### src/rtl/asmd_bin2bcd.sv
// Binary to packed BCD converter using a shift-add-3 (double-dabble) ASMD controller.
// Each input bit takes two cycles: an adjust cycle followed by a shift cycle.
module asmd_bin2bcd #(
    parameter int WIDTH  = 16,
    parameter int DIGITS = 5
) (
    input  logic                  clk,
    input  logic                  rst,
    input  logic [WIDTH-1:0]      Bin,
    input  logic                  Start,
    output logic                  Ready,
    output logic                  Busy,
    output logic                  Done,
    output logic [4*DIGITS-1:0]   BCD
);

    localparam int BW = 4 * DIGITS;
    localparam int CW = $clog2(WIDTH + 1);

    typedef enum logic [1:0] {
        S_IDLE,
        S_ADJ,
        S_SHIFT,
        S_DONE
    } state_t;

    state_t            state_q;
    logic [WIDTH-1:0]  sh_q;
    logic [BW-1:0]     acc_q;
    logic [CW-1:0]     cnt_q;
    logic [BW-1:0]     bcd_q;
    logic              ready_q;
    logic              busy_q;
    logic              done_q;

    logic [BW-1:0]     acc_adj_d;
    logic [BW-1:0]     acc_shift_d;
    logic [WIDTH-1:0]  sh_shift_d;
    logic [CW-1:0]     cnt_dec_d;

    // Every digit is corrected independently so the next shift carries cleanly into the digit above.
    generate
        for (genvar gi = 0; gi < DIGITS; gi++) begin : g_adj
            assign acc_adj_d[4*gi +: 4] = (acc_q[4*gi +: 4] >= 4'd5) ?
                                          (acc_q[4*gi +: 4] + 4'd3) : acc_q[4*gi +: 4];
        end
    endgenerate

    assign acc_shift_d = {acc_q[BW-2:0], sh_q[WIDTH-1]};
    assign sh_shift_d  = {sh_q[WIDTH-2:0], 1'b0};
    assign cnt_dec_d   = cnt_q - CW'(1);

    always_ff @(posedge clk) begin
        if (rst) begin
            state_q <= S_IDLE;
            sh_q    <= '0;
            acc_q   <= '0;
            cnt_q   <= '0;
            bcd_q   <= '0;
            ready_q <= 1'b1;
            busy_q  <= 1'b0;
            done_q  <= 1'b0;
        end else begin
            case (state_q)
                S_IDLE: begin
                    if (Start) begin
                        sh_q    <= Bin;
                        acc_q   <= '0;
                        cnt_q   <= CW'(WIDTH);
                        state_q <= S_ADJ;
                        ready_q <= 1'b0;
                        busy_q  <= 1'b1;
                    end
                end
                S_ADJ: begin
                    acc_q   <= acc_adj_d;
                    state_q <= S_SHIFT;
                end
                S_SHIFT: begin
                    acc_q <= acc_shift_d;
                    sh_q  <= sh_shift_d;
                    cnt_q <= cnt_dec_d;
                    if (cnt_dec_d == '0) begin
                        bcd_q   <= acc_shift_d;
                        state_q <= S_DONE;
                        busy_q  <= 1'b0;
                        done_q  <= 1'b1;
                    end else begin
                        state_q <= S_ADJ;
                    end
                end
                S_DONE: begin
                    state_q <= S_IDLE;
                    done_q  <= 1'b0;
                    ready_q <= 1'b1;
                end
                default: begin
                    state_q <= S_IDLE;
                    ready_q <= 1'b1;
                    busy_q  <= 1'b0;
                    done_q  <= 1'b0;
                end
            endcase
        end
    end

    assign Ready = ready_q;
    assign Busy  = busy_q;
    assign Done  = done_q;
    assign BCD   = bcd_q;

endmodule

### config.mk
export PLATFORM = asap7
export DESIGN_NAME = asmd_bin2bcd
export DESIGN_NICKNAME = d
export VERILOG_FILES = /design/src/rtl/asmd_bin2bcd.sv
export SDC_FILE = /design/constraint.sdc
export NUM_CORES = 1
export LEC_CHECK = 0
export CAP_MARGIN = 20
export CORE_ASPECT_RATIO = 1.25
export CORE_MARGIN = 1
export CORE_UTILIZATION = 55
export CORNER = TC
export CTS_CLUSTER_DIAMETER = 5
export DETAILED_ROUTE_END_ITERATION = 8
export DONT_BUFFER_PORTS = 1
export GPL_TIMING_DRIVEN = 0
export PLACE_DENSITY = 0.73
export SETUP_SLACK_MARGIN = 50.0
export SLEW_MARGIN = 20
export SYNTH_ARGS = -nofsm -noshare
export SYNTH_HDL_FRONTEND = slang
export SYNTH_SLANG_ARGS = --single-unit
### constraint.sdc
# times in ps, capacitances in fF
create_clock -name clk -period 400 [get_ports clk]
set_input_delay 80 -clock clk [delete_from_list [all_inputs] [get_ports clk]]
set_output_delay 80 -clock clk [all_outputs]
set_load 1 [all_outputs]
# After elaboration in Yosys (flattened, before gate mapping)
# Index checks and enable logic that the tools add are counted.
[op_classes]
bitwise_logic = 0
mul = 0
mux = 21
div_mod_pow = 0
eq_ne = 10
n_shift = 0
n_reduce_logical = 16
n_addsub = 6
magnitude_cmp = 5
[op_table]
columns = ["op", "count"]
rows = [
  ["$pmux W20 S3", 1],
  ["$pmux W16 S2", 1],
  ["$add A4 B2 Y4 const B", 5],
  ["$ge A4 B3 Y1 const B", 5],
  ["$mux W20", 1],
  ["$mux W4", 5],
  ["$reduce_and A3 Y1", 6],
  ["$mux W16", 1],
  ["$ne A2 B2 Y1 const B", 7],
  ["$pmux W5 S2", 1],
  ["$pmux W2 S4", 1],
  ["$reduce_and A2 Y1", 4],
  ["$pmux W1 S2", 3],
  ["$reduce_bool A2 Y1", 3],
  ["$logic_not A5 Y1", 1],
  ["$mux W5", 1],
  ["$sub A5 B1 Y5 const B", 1],
  ["$eq A2 B2 Y1 const B", 2],
  ["$mux W1", 4],
  ["$mux W2", 2],
  ["$reduce_bool A3 Y1", 1],
  ["$eq A2 B1 Y1 const B", 1],
  ["$logic_not A2 Y1", 1],
]
[word_totals]
ram_bits = 0
inputBits = 19
elab_cells = 70
ff_bits = 66
out_inout_bits = 23
rom_bits = 0
memories = 0
latchBits = 0

# Logic depth before layout (Yosys ltp)
# Gate-level depths: netlist (run 1).
[depth]
depth_word = 4
depth_mapped = 6
ltp_nobuf = 4

# Worst setup path before layout (run 1)
# No wires, ideal clock.
[synth_timing]
path_kind = "flip-flop to flip-flop"
from = "reg state_q[1]"
to = "reg bcd_q[17], in the netlist BCD[17]"
required_time_ps = 379.9
t_arrival_ps = 208.1
n_path_buf = 2
stages_incl_launch_ff = 7
setup_time_ps = 20.1
synth_period_minus_slack_ps = 228.2
path_slack_ps = 171.8
cell_sequence = "DFFHQNx1 -> BUFx6f -> INVx2 -> AND5x2 -> BUFx3 -> AO21x1 -> OA211x2"
[synth_between]
elab_chain_cells = 2
[synth_rtl]
columns = ["item", "line_no", "text"]
rows = [
  ["from (decl)", "27", "state_t state_q;"],
  ["from (signal assigned)", "55", "state_q <= S_IDLE;"],
  ["from (signal assigned)", "70", "state_q <= S_ADJ;"],
  ["from (signal assigned)", "77", "state_q <= S_SHIFT;"],
  ["$eq A2 B2 Y1", "64", "case (state_q)"],
  ["$reduce_and A2 Y1 (no source line)", "n/a", ""],
  ["to (signal assigned)", "84", "bcd_q <= acc_shift_d;"],
  ["to (decl)", "31", "logic [BW-1:0] bcd_q;"],
]
# No other way between the ends.
# A chain may end at the register's enable or synchronous reset.

# Worst setup path in the final report (run 1)
[layout_timing]
from = "reg state_q[1]"
to = "reg bcd_q[11], in the netlist BCD[11]"
# Same word-level chain as after synthesis.

==> impl_metrics.py, run 1 <==
metrics = {
    "worst_setup_path": {
        "cp_slowest_stage_delay_ps": 58,
        "crit_type": "register to register",
        "regToRegStartpoint": "state_q[1]",
        "reg2reg_slack_ps": 149,
        "crit_slowest_cell": "DFFHQNx1",
        "ff2ff_path_depth": 6,
        "cp_cell_sequence": "BUFx6f -> INVx2 -> AND5x2 -> BUFx3 -> AO21x1 -> OA211x2",
        "cp_num_buf_inv": 3,
        "required_ps": 452,
        "worst-path-stages": 6,
        "crit_path_end": "BCD[11]",
        "end_kind": "register",
        "crit_family": "buffers and inverters",
        "arrival_ps": 303,
        "crit_fanout": 10,
        "crit_path_start": "state_q[1]",
        "startpoint_type": "register",
        "regToRegEndpoint": "BCD[11]",
    },
    "floorplan": {
        "chipWidth_um": 10.6,
        "row_count": 39,
        "start_util": 0.564,
        "core_area_um2": 90.4,
        "pin_count": 42,
        "dieHeight_um": 12.8,
        "die_area_um2": 136,
    },
    "clock_network": {
        "cts_buffers": 9,
        "insertion_delay_ps": 64,
        "cts_setup_buffers": 0,
        "cts_resized": 0,
        "root_buffer": "BUFx2",
        "cts_tree": "done",
        "ctsLongestPathBuffers": 2,
        "htree_levels": 3,
        "hold_buffers": 0,
        "path_clk_slew_ps": 33,
        "cts.sinks": 66,
    },
    "detailed_routing": {
        "dr_total_vias": 3687,
        "m4_length_um": 104,
        "wl_m3_um": 516,
        "drt-m2-wl_um": 391,
        "routed_wl_um": 1050,
        "drc": 0,
        "ant_nets": 0,
        "viasPerCell": 7.63,
        "drt_iter0_markers": 100,
        "dr.pass1.iters": 4,
        "wl_per_cell_um": 2.17,
    },
    "logic_synthesis": {
        "ys_warn_count": 1,
        "synth_seq_cells": 66,
        "syn-mean-instance-area_um2": 0.131,
        "synth_area_um2": 51.0,
        "ys_types": 30,
        "synth_seq_area_share": 0.377,
        "synth_nets": 409,
        "synth_cells": 390,
    },
    "global_routing": {
        "busiest_layer": "M2",
        "grt_max_degree": 11,
        "overflow": 0,
        "grtUsageTotal": 0.0977,
        "m2_usage": 0.214,
        "grt_pass1_wl_um": 1670,
        "first_global_vias": 3447,
        "grtUsagem4": 0.0331,
        "grtUsagem3": 0.196,
    },
    "status": {
        "status": "finished, final reports clean",
    },
    "placement": {
        "dpl.hpwl_um": 753,
        "port_buffers": 0,
        "place_area_um2": 53.3,
        "post-place-ws_ps": 154,
        "place.gp.congestion": 0.569,
    },
    "final_layout": {
        "final_common_cell": "DFFHQNx1",
        "layout_common_cells": "66 x DFFHQNx1, 53 x INVx1, 42 x AO21x1, 42 x OA211x2, 32 x BUFx2",
        "layout-drive-gt1-share": 0.314,
        "num-fill-cells": 486,
        "design_area_um2": 54.6,
        "num-nets-final": 420,
        "antennaDiodeCount": 0,
        "area_growth_syn_to_layout_pct": 7.12,
    },
    "worst_hold_path": {
        "hp-class": "primary input to register",
    },
    "sta": {
        "setup_viol": 0,
        "clock-skew-final_ps": 5.61,
        "min_period_ps": 251,
        "period_share": 0.627,
        "drv_slew": 0,
        "grt_setup_unrepaired": "false",
        "final.setup.worst_slack_ps": 149,
        "max_freq_mhz": 3990,
        "hold_viol_final": 0,
        "final.setup.tns_ps": 0,
        "relSlewSlack": 0.804,
        "worst_pin_slew_ps": 62.7,
    },
    "pwr": {
        "ir_drop_v": 0.00236,
        "p_leak_uw": 0.0465,
        "powerDensity_nw_per_um2": 7510,
    },
    "run": {
        "drv_cap": 0,
    },
}
[cell type report]
cell class	count	area, µm²	area share
multi-input combinational	237	26.6	0.487
sequential	66	19.2	0.352
buffer	33	2.80	0.0512
inverter	54	2.38	0.0435
tap	78	2.27	0.0416
clock buffer	14	1.28	0.0235
clock inverter	1	0.0729	0.00133
[power breakdown]
part	switching [µW]	internal (µW)	leakage [µW]
combinational	40.1	33.4	0.0303
sequential	10.7	208	0.0147
clock	68.0	49.8	0.00148
[worst min path at each step]
stage                        start        to  slack, ps  cells after the start
after floorplan           sh_q[10]  sh_q[10]         55                      1
after global placement     sh_q[3]   sh_q[3]         57                      1
after detailed placement   sh_q[1]   sh_q[1]         57                      1
after CTS                      rst  acc_q[2]         21                      2
after global routing           rst  acc_q[2]         16                      2
final                          rst  acc_q[2]         22                      2
[synthesized netlist by cell type]
cell type	instances	area, µm²
AO21x2	1	0.102
AND5x2	1	0.292
BUFx6f	4	0.583
AOI221x1	4	0.816
AOI211x1	19	3.32
DFFHQNx1	66	19.2
OR3x1	2	0.175
OAI21x1	21	2.45
AND4x1	6	0.612
AO32x1	4	0.467
BUFx2	22	1.60
OA211x2	42	4.90
AOI21x1	7	0.816
INVx2	1	0.0583
AO22x1	10	1.31
AO221x1	4	0.583
AO21x1	42	3.67
AND2x4	1	0.146
AOI22x1	1	0.146
AND2x2	10	0.875
OR2x2	2	0.175
OR4x1	3	0.306
NOR2x2	1	0.146
AND3x1	12	1.05
NOR2x1	14	1.22
AND5x1	3	0.350
BUFx3	7	0.612
INVx1	53	2.32
NAND2x1	7	0.612
OA21x2	20	2.04
[cell families after synthesis]
kind of cell | share of synthesized area
compound gates | 0.404
buf+inv | 0.101
flops | 0.377
simple gates | 0.117
[per-layer routing]
metal	up-vias	part of all wire
M1	1422	-
M2	1993	0.37
M3	231	0.49
M4	41	0.099
M5	0	0.034
M6	0	0
M7	-	0
[state kept, by name, indices dropped and copies added (netlist names)]
name and count:
BCD 20, acc_q 20, sh_q 16, cnt_q 5, state_q 2, Busy 1
Done 1, Ready 1
[per-stage QoR]
stage | hold slack, ps | instances | power (µW) | util
6_report | 22.1 | 483 | 410 | 0.604
5_1_grt | 16.4 | 483 | 422 | 0.604
4_1_cts | 20.8 | 483 | 411 | 0.604
3_5_place_dp | 57.0 | 468 | 300 | 0.589
3_3_place_gp | 57.1 | 468 | 300 | 0.589
2_1_floorplan | 55.4 | 390 | 290 | -
No activity file was read; power rests on OpenSTA's default activity.
==> run 2, diff against run 1 <==
Settings changed: ABC_AREA set to 1, PLACE_DENSITY 0.73 to 0.76.
Clock period 400 ps to 220 ps, I/O delays scaled along.
==> run 2 against run 1 <==
Net effect:
- the flow now finishes with violations (negative setup slack)
- sequential power is 75% higher
- first-iteration DRC count is 12% higher
- clock-buffer cell count stayed put
- non-clock buffer count is 57 higher
==> impl_metrics.py, run 2 <==
metrics = {
    "logic_synthesis": {
        "async_flop_share": 0,
        "synth_nets": 476,
        "yosysTopAreaCellShare": 0.332,
        "syn-mean-instance-area_um2": 0.127,
        "synth_cells": 457,
        "yosys-top-cells-count": "78 x AOI21x1, 66 x DFFHQNx1, 55 x INVx1",
        "ys_types": 24,
        "synthTopCellsByArea": "DFFHQNx1 33%, AOI21x1 16%, OAI21x1 9.5%",
        "synth-main-ff-cell": "DFFHQNx1",
        "ys_warn_count": 1,
        "synth_seq_area_share": 0.332,
        "yosysMostFrequentCell": "AOI21x1",
        "synth_area_um2": 58.0,
        "yosysTopAreaCell": "DFFHQNx1",
        "synth_seq_cells": 66,
    },
    "pwr": {
        "p_leak_uw": 0.0677,
        "ir_drop_v": 0.00524,
        "finalPower_uw": 848,
        "powerDensity_nw_per_um2": 11900,
    },
    "sta": {
        "relSlewSlack": 0.741,
        "max_freq_mhz": 4370,
        "clock-skew-final_ps": 4.34,
        "period_share": 1.04,
        "final.setup.worst_slack_ps": -8.70,
        "drv_slew": 0,
        "worst_pin_slew_ps": 82.8,
        "grt_setup_unrepaired": "true",
        "min_period_ps": 229,
        "hold_viol_final": 0,
        "setup_viol": 41,
    },
    "global_routing": {
        "grt_max_degree": 11,
        "grt_pass1_wl_um": 1810,
        "grtUsageTotal": 0.0947,
        "overflow": 0,
        "first_global_vias": 3975,
    },
    "detailed_routing": {
        "drt_iter0_markers": 112,
        "routed_wl_um": 1120,
        "viasPerCell": 6.56,
        "dr.pass1.iters": 3,
        "dr_total_vias": 3999,
        "wl_per_cell_um": 1.83,
        "drc": 0,
        "ant_nets": 0,
    },
    "clock_network": {
        "root_buffer": "BUFx4",
        "path_clk_slew_ps": 21,
        "cts.sinks": 66,
        "cts_buffers": 9,
        "ctsLongestPathBuffers": 2,
        "cts_tree": "done",
        "insertion_delay_ps": 63,
        "htree_levels": 3,
    },
    "placement": {
        "post-place-ws_ps": -39.8,
        "place_inst": 541,
        "place.gp.congestion": 0.535,
        "place_area_um2": 62.6,
        "port_buffers": 0,
        "dpl.hpwl_um": 768,
    },
    "run": {
        "drv_cap": 0,
    },
    "floorplan": {
        "pin_count": 42,
        "chipWidth_um": 11.2,
        "start_util": 0.560,
        "row_count": 42,
        "die_area_um2": 151,
        "core_area_um2": 103,
        "dieHeight_um": 13.5,
    },
    "worst_setup_path": {
        "crit_family": "buffers and inverters",
        "worst-path-stages": 7,
        "crit_type": "register to register",
        "crit_fanout": 10,
        "reg2reg_slack_ps": -9,
        "required_ps": 268,
        "cp_cell_sequence": "INVx2 -> BUFx6f -> OAI21x1 -> BUFx6f -> BUFx12f -> OAI21x1 -> AOI21x1",
        "arrival_ps": 277,
        "end_kind": "register",
        "regToRegStartpoint": "state_q[1]",
        "cp_slowest_stage_delay_ps": 68,
        "ff2ff_path_depth": 7,
        "crit_path_start": "state_q[1]",
        "crit_path_end": "acc_q[6]",
        "cp_num_buf_inv": 4,
        "startpoint_type": "register",
        "crit_slowest_cell": "DFFHQNx1",
        "regToRegEndpoint": "acc_q[6]",
    },
    "final_layout": {
        "layout_common_cells": "78 x AOI21x1, 66 x DFFHQNx1, 47 x OAI21x1",
        "layout-drive-gt1-share": 0.367,
        "final_util": 0.691,
        "final_common_cell": "AOI21x1",
        "area_growth_syn_to_layout_pct": 23.3,
        "stdcell_count": 610,
        "seqCellArea_um2": 19.2,
        "design_area_um2": 71.5,
        "num-nets-final": 541,
        "num-fill-cells": 509,
        "antennaDiodeCount": 0,
        "multiInputGateArea_um2": 34.9,
    },
    "status": {
        "violations": "negative setup slack",
        "status": "finished with violations",
    },
    "worst_hold_path": {
        "hp-class": "primary input to register",
    },
}
## run 2: worst min-delay path by stage
stage                 from       end  slack [ps]  depth (start not counted)
finish               Start  cnt_q[4]          11                          3
global route         Start  cnt_q[4]           7                          3
CTS                 Bin[1]   sh_q[1]        0.04                          3
detailed placement    Done      Done          54                          1
global placement      Done      Done          53                          1
floorplan             Done      Done          51                          1
## run 2: metrics by stage
stage	hold slack, ps	setup TNS, ps
final	10.8	-190
after global placement	52.8	-829
after floorplan	51.4	-270
after CTS	0.0403	-48.2
after global routing	6.99	-536
after detailed placement	53.6	-980
## run 2: cell type report
class	count	area share
Tap cell	84	0.0343
Clock inverter	1	0.00102
Sequential cell	66	0.269
Clock buffer	14	0.0216
Multi-Input combinational cell	296	0.488
Inverter	58	0.0416
Timing Repair inverter	1	0.000816
Buffer	37	0.0728
Timing Repair Buffer	53	0.0704
## run 2: kinds of logic after synthesis
family | Yosys count | synth area share
simple gates | 116 | 0.216
flops | 66 | 0.332
compound gates | 173 | 0.335
xor+xnor | 7 | 0.0194
buf+inv | 95 | 0.0973
## run 2: power by group
group	switching, µW	total (µW)	internal (µW)
sequential	10.1	384	374
combinational	119	216	96.9
clock	124	248	123
## run 2: worst reg2reg max path: cells and delay by family, from the launching register on
kind,cells,stage delay (ps)
AO/OA/AOI/OAI,3,52
flip-flops,1,68
buffers and inverters,4,95
## run 2: what timing repair did
item                                   4_1_cts  5_1_grt
setup endpoints to repair                   89       89
pin swaps                                   11       10
gates cloned                                 3        1
endpoints found under the hold margin        9        7
hold buffers                                 9        7
setup buffers                               30        4
resized for setup                           46        5
## run 2: per-layer routing
layer,GRT usage,vias up,wire (µm)
M4,0.0250,39,56
M1,-,1627,-
M3,0.217,137,628
M2,0.183,2196,391
M7,0,-,0
M6,0,0,0
M5,0.0306,0,39
==> run 3, diff against run 2 <==
Settings changed: CORE_UTILIZATION 55 to 35, PLACE_DENSITY 0.76 to unset.
==> run 3 against run 2 <==
Net effect:
- the run still ends with negative setup slack unresolved
- worst hold slack worse by 5.9 ps
- global-route usage is 2.4 points lower
- combinational power is 4% higher
- die area is 47% higher
- sequential power hardly changed
- worst setup slack worse by 1.6 ps
- utilization is 23 points lower
==> impl_metrics.py, run 3 (synthesized netlist as in run 2, its figures left out) <==
metrics = {
    "worst_setup_path": {
        "cp_slowest_stage_delay_ps": 63,
        "critPathMostFrequentCell": "BUFx12f",
        "crit_type": "register to register",
        "end_kind": "register",
        "crit_fanout": 10,
        "crit_family": "buffers and inverters",
        "arrival_ps": 288,
        "crit_slowest_cell": "DFFHQNx1",
        "cp_cell_sequence": "INVx2 -> NOR2x2 -> BUFx6f -> BUFx12f -> BUFx12f -> NAND3x1 -> AOI21x1",
        "required_ps": 278,
        "reg2reg_slack_ps": -10,
        "startpoint_type": "register",
        "cp_num_buf_inv": 4,
    },
    "global_routing": {
        "grt_max_degree": 13,
        "grtUsageTotal": 0.0703,
        "overflow": 0,
        "first_global_vias": 3872,
        "grt_pass1_wl_um": 1940,
    },
    "sta": {
        "max_freq_mhz": 4340,
        "worst_pin_slew_ps": 82.0,
        "min_period_ps": 230,
        "final.setup.tns_ps": -215,
        "clock-skew-final_ps": 3.44,
        "hold_viol_final": 0,
        "grt_setup_unrepaired": "true",
        "final.setup.worst_slack_ps": -10.3,
        "setup_viol": 50,
        "relSlewSlack": 0.744,
        "period_share": 1.05,
        "drv_slew": 0,
    },
    "placement": {
        "place_inst": 563,
        "place.gp.congestion": 0.522,
        "port_buffers": 0,
        "dpl.hpwl_um": 844,
    },
    "floorplan": {
        "die_area_um2": 221,
        "pin_count": 42,
        "row_count": 53,
        "start_util": 0.354,
        "chipWidth_um": 13.5,
        "core_area_um2": 164,
        "dieHeight_um": 16.4,
    },
    "pwr": {
        "p_leak_uw": 0.0737,
        "ir_drop_v": 0.00460,
        "powerDensity_nw_per_um2": 13400,
    },
    "clock_network": {
        "cts_tree": "done",
        "insertion_delay_ps": 63,
        "cts.sinks": 66,
        "path_clk_slew_ps": 23,
        "htree_levels": 3,
        "cts_buffers": 9,
        "root_buffer": "BUFx4",
        "ctsLongestPathBuffers": 2,
    },
    "final_layout": {
        "num-nets-final": 549,
        "final_common_cell": "AOI21x1",
        "antennaDiodeCount": 0,
        "area_growth_syn_to_layout_pct": 29.8,
        "layout-drive-gt1-share": 0.385,
        "stdcell_count": 641,
        "layout_common_cells": "78 x AOI21x1, 66 x DFFHQNx1, 47 x OAI21x1",
        "final_util": 0.459,
    },
    "status": {
        "violations": "negative setup slack",
        "status": "finished with violations",
    },
    "detailed_routing": {
        "dr.pass1.iters": 2,
        "ant_nets": 0,
        "routed_wl_um": 1190,
        "wl_per_cell_um": 1.86,
        "viasPerCell": 6.20,
        "drt_iter0_markers": 59,
        "dr_total_vias": 3972,
        "drc": 0,
    },
    "worst_hold_path": {
        "hp-class": "primary input to register",
    },
    "run": {
        "drv_cap": 0,
    },
}
==> run 3: worst min-delay path, delay by kind of cell <==
family	cells	cell delay, ps
AND/OR/NAND/NOR	1	18
AO/OA/AOI/OAI	2	20
==> run 3: area by class of cell <==
class,instances,area (µm²)
inverter,58,2.97
fill,790,88.6
sequential,66,19.2
timing repair buffer,62,6.39
tap,106,3.09
clock buffer,15,2.76
multi-input combinational,296,35.3
buffer,37,5.44
clock inverter,1,0.117
==> run 3: metal layers <==
layer,track usage,share of wire,routed length [µm]
M3,0.164,0.57,678
M4,0.0187,0.058,69
M6,0,0,0
M5,0.0188,0.029,34
M2,0.136,0.34,409
M7,0,0,0
==> run 3: path summary, 6_finish.rpt <==
path | start | end | cells past startpoint
worst min-delay path | Start | cnt_q[4] | 3
worst min register to register | BCD[10] | BCD[10] | 3
worst max-delay path | state_q[0] | BCD[16] | 7
worst max register to register | state_q[0] | BCD[16] | 7
==> run 3: metrics by stage <==
stage | setup WS [ps] | area (µm²) | hold slack (ps) | power (µW)
2_1_floorplan | -20.0 | 60.2 | 51.4 | 555
3_3_place_gp | -39.6 | 63.2 | 53.5 | 572
3_5_place_dp | -39.7 | 63.2 | 53.7 | 574
4_1_cts | -6.61 | 74.1 | 0.488 | 1010
5_1_grt | -18.6 | 75.3 | 3.09 | 1030
6_report | -10.3 | 75.3 | 4.92 | 1010
==> run 3: where the power goes <==
group | switching, µW | total (µW) | internal (µW)
Combinational | 122 | 225 | 103
Clock | 143 | 401 | 258
Sequential | 9.48 | 383 | 374
==> run 3: timing repair <==
item                                    in CTS  in global routing
setup buffers                               35                  4
endpoints found under the hold margin       15                  1
endpoints found under the setup margin      89                 89
hold buffers                                15                  1
pin swaps                                    8                  8
resized for setup                           60                  6
cloned                                       6                  1
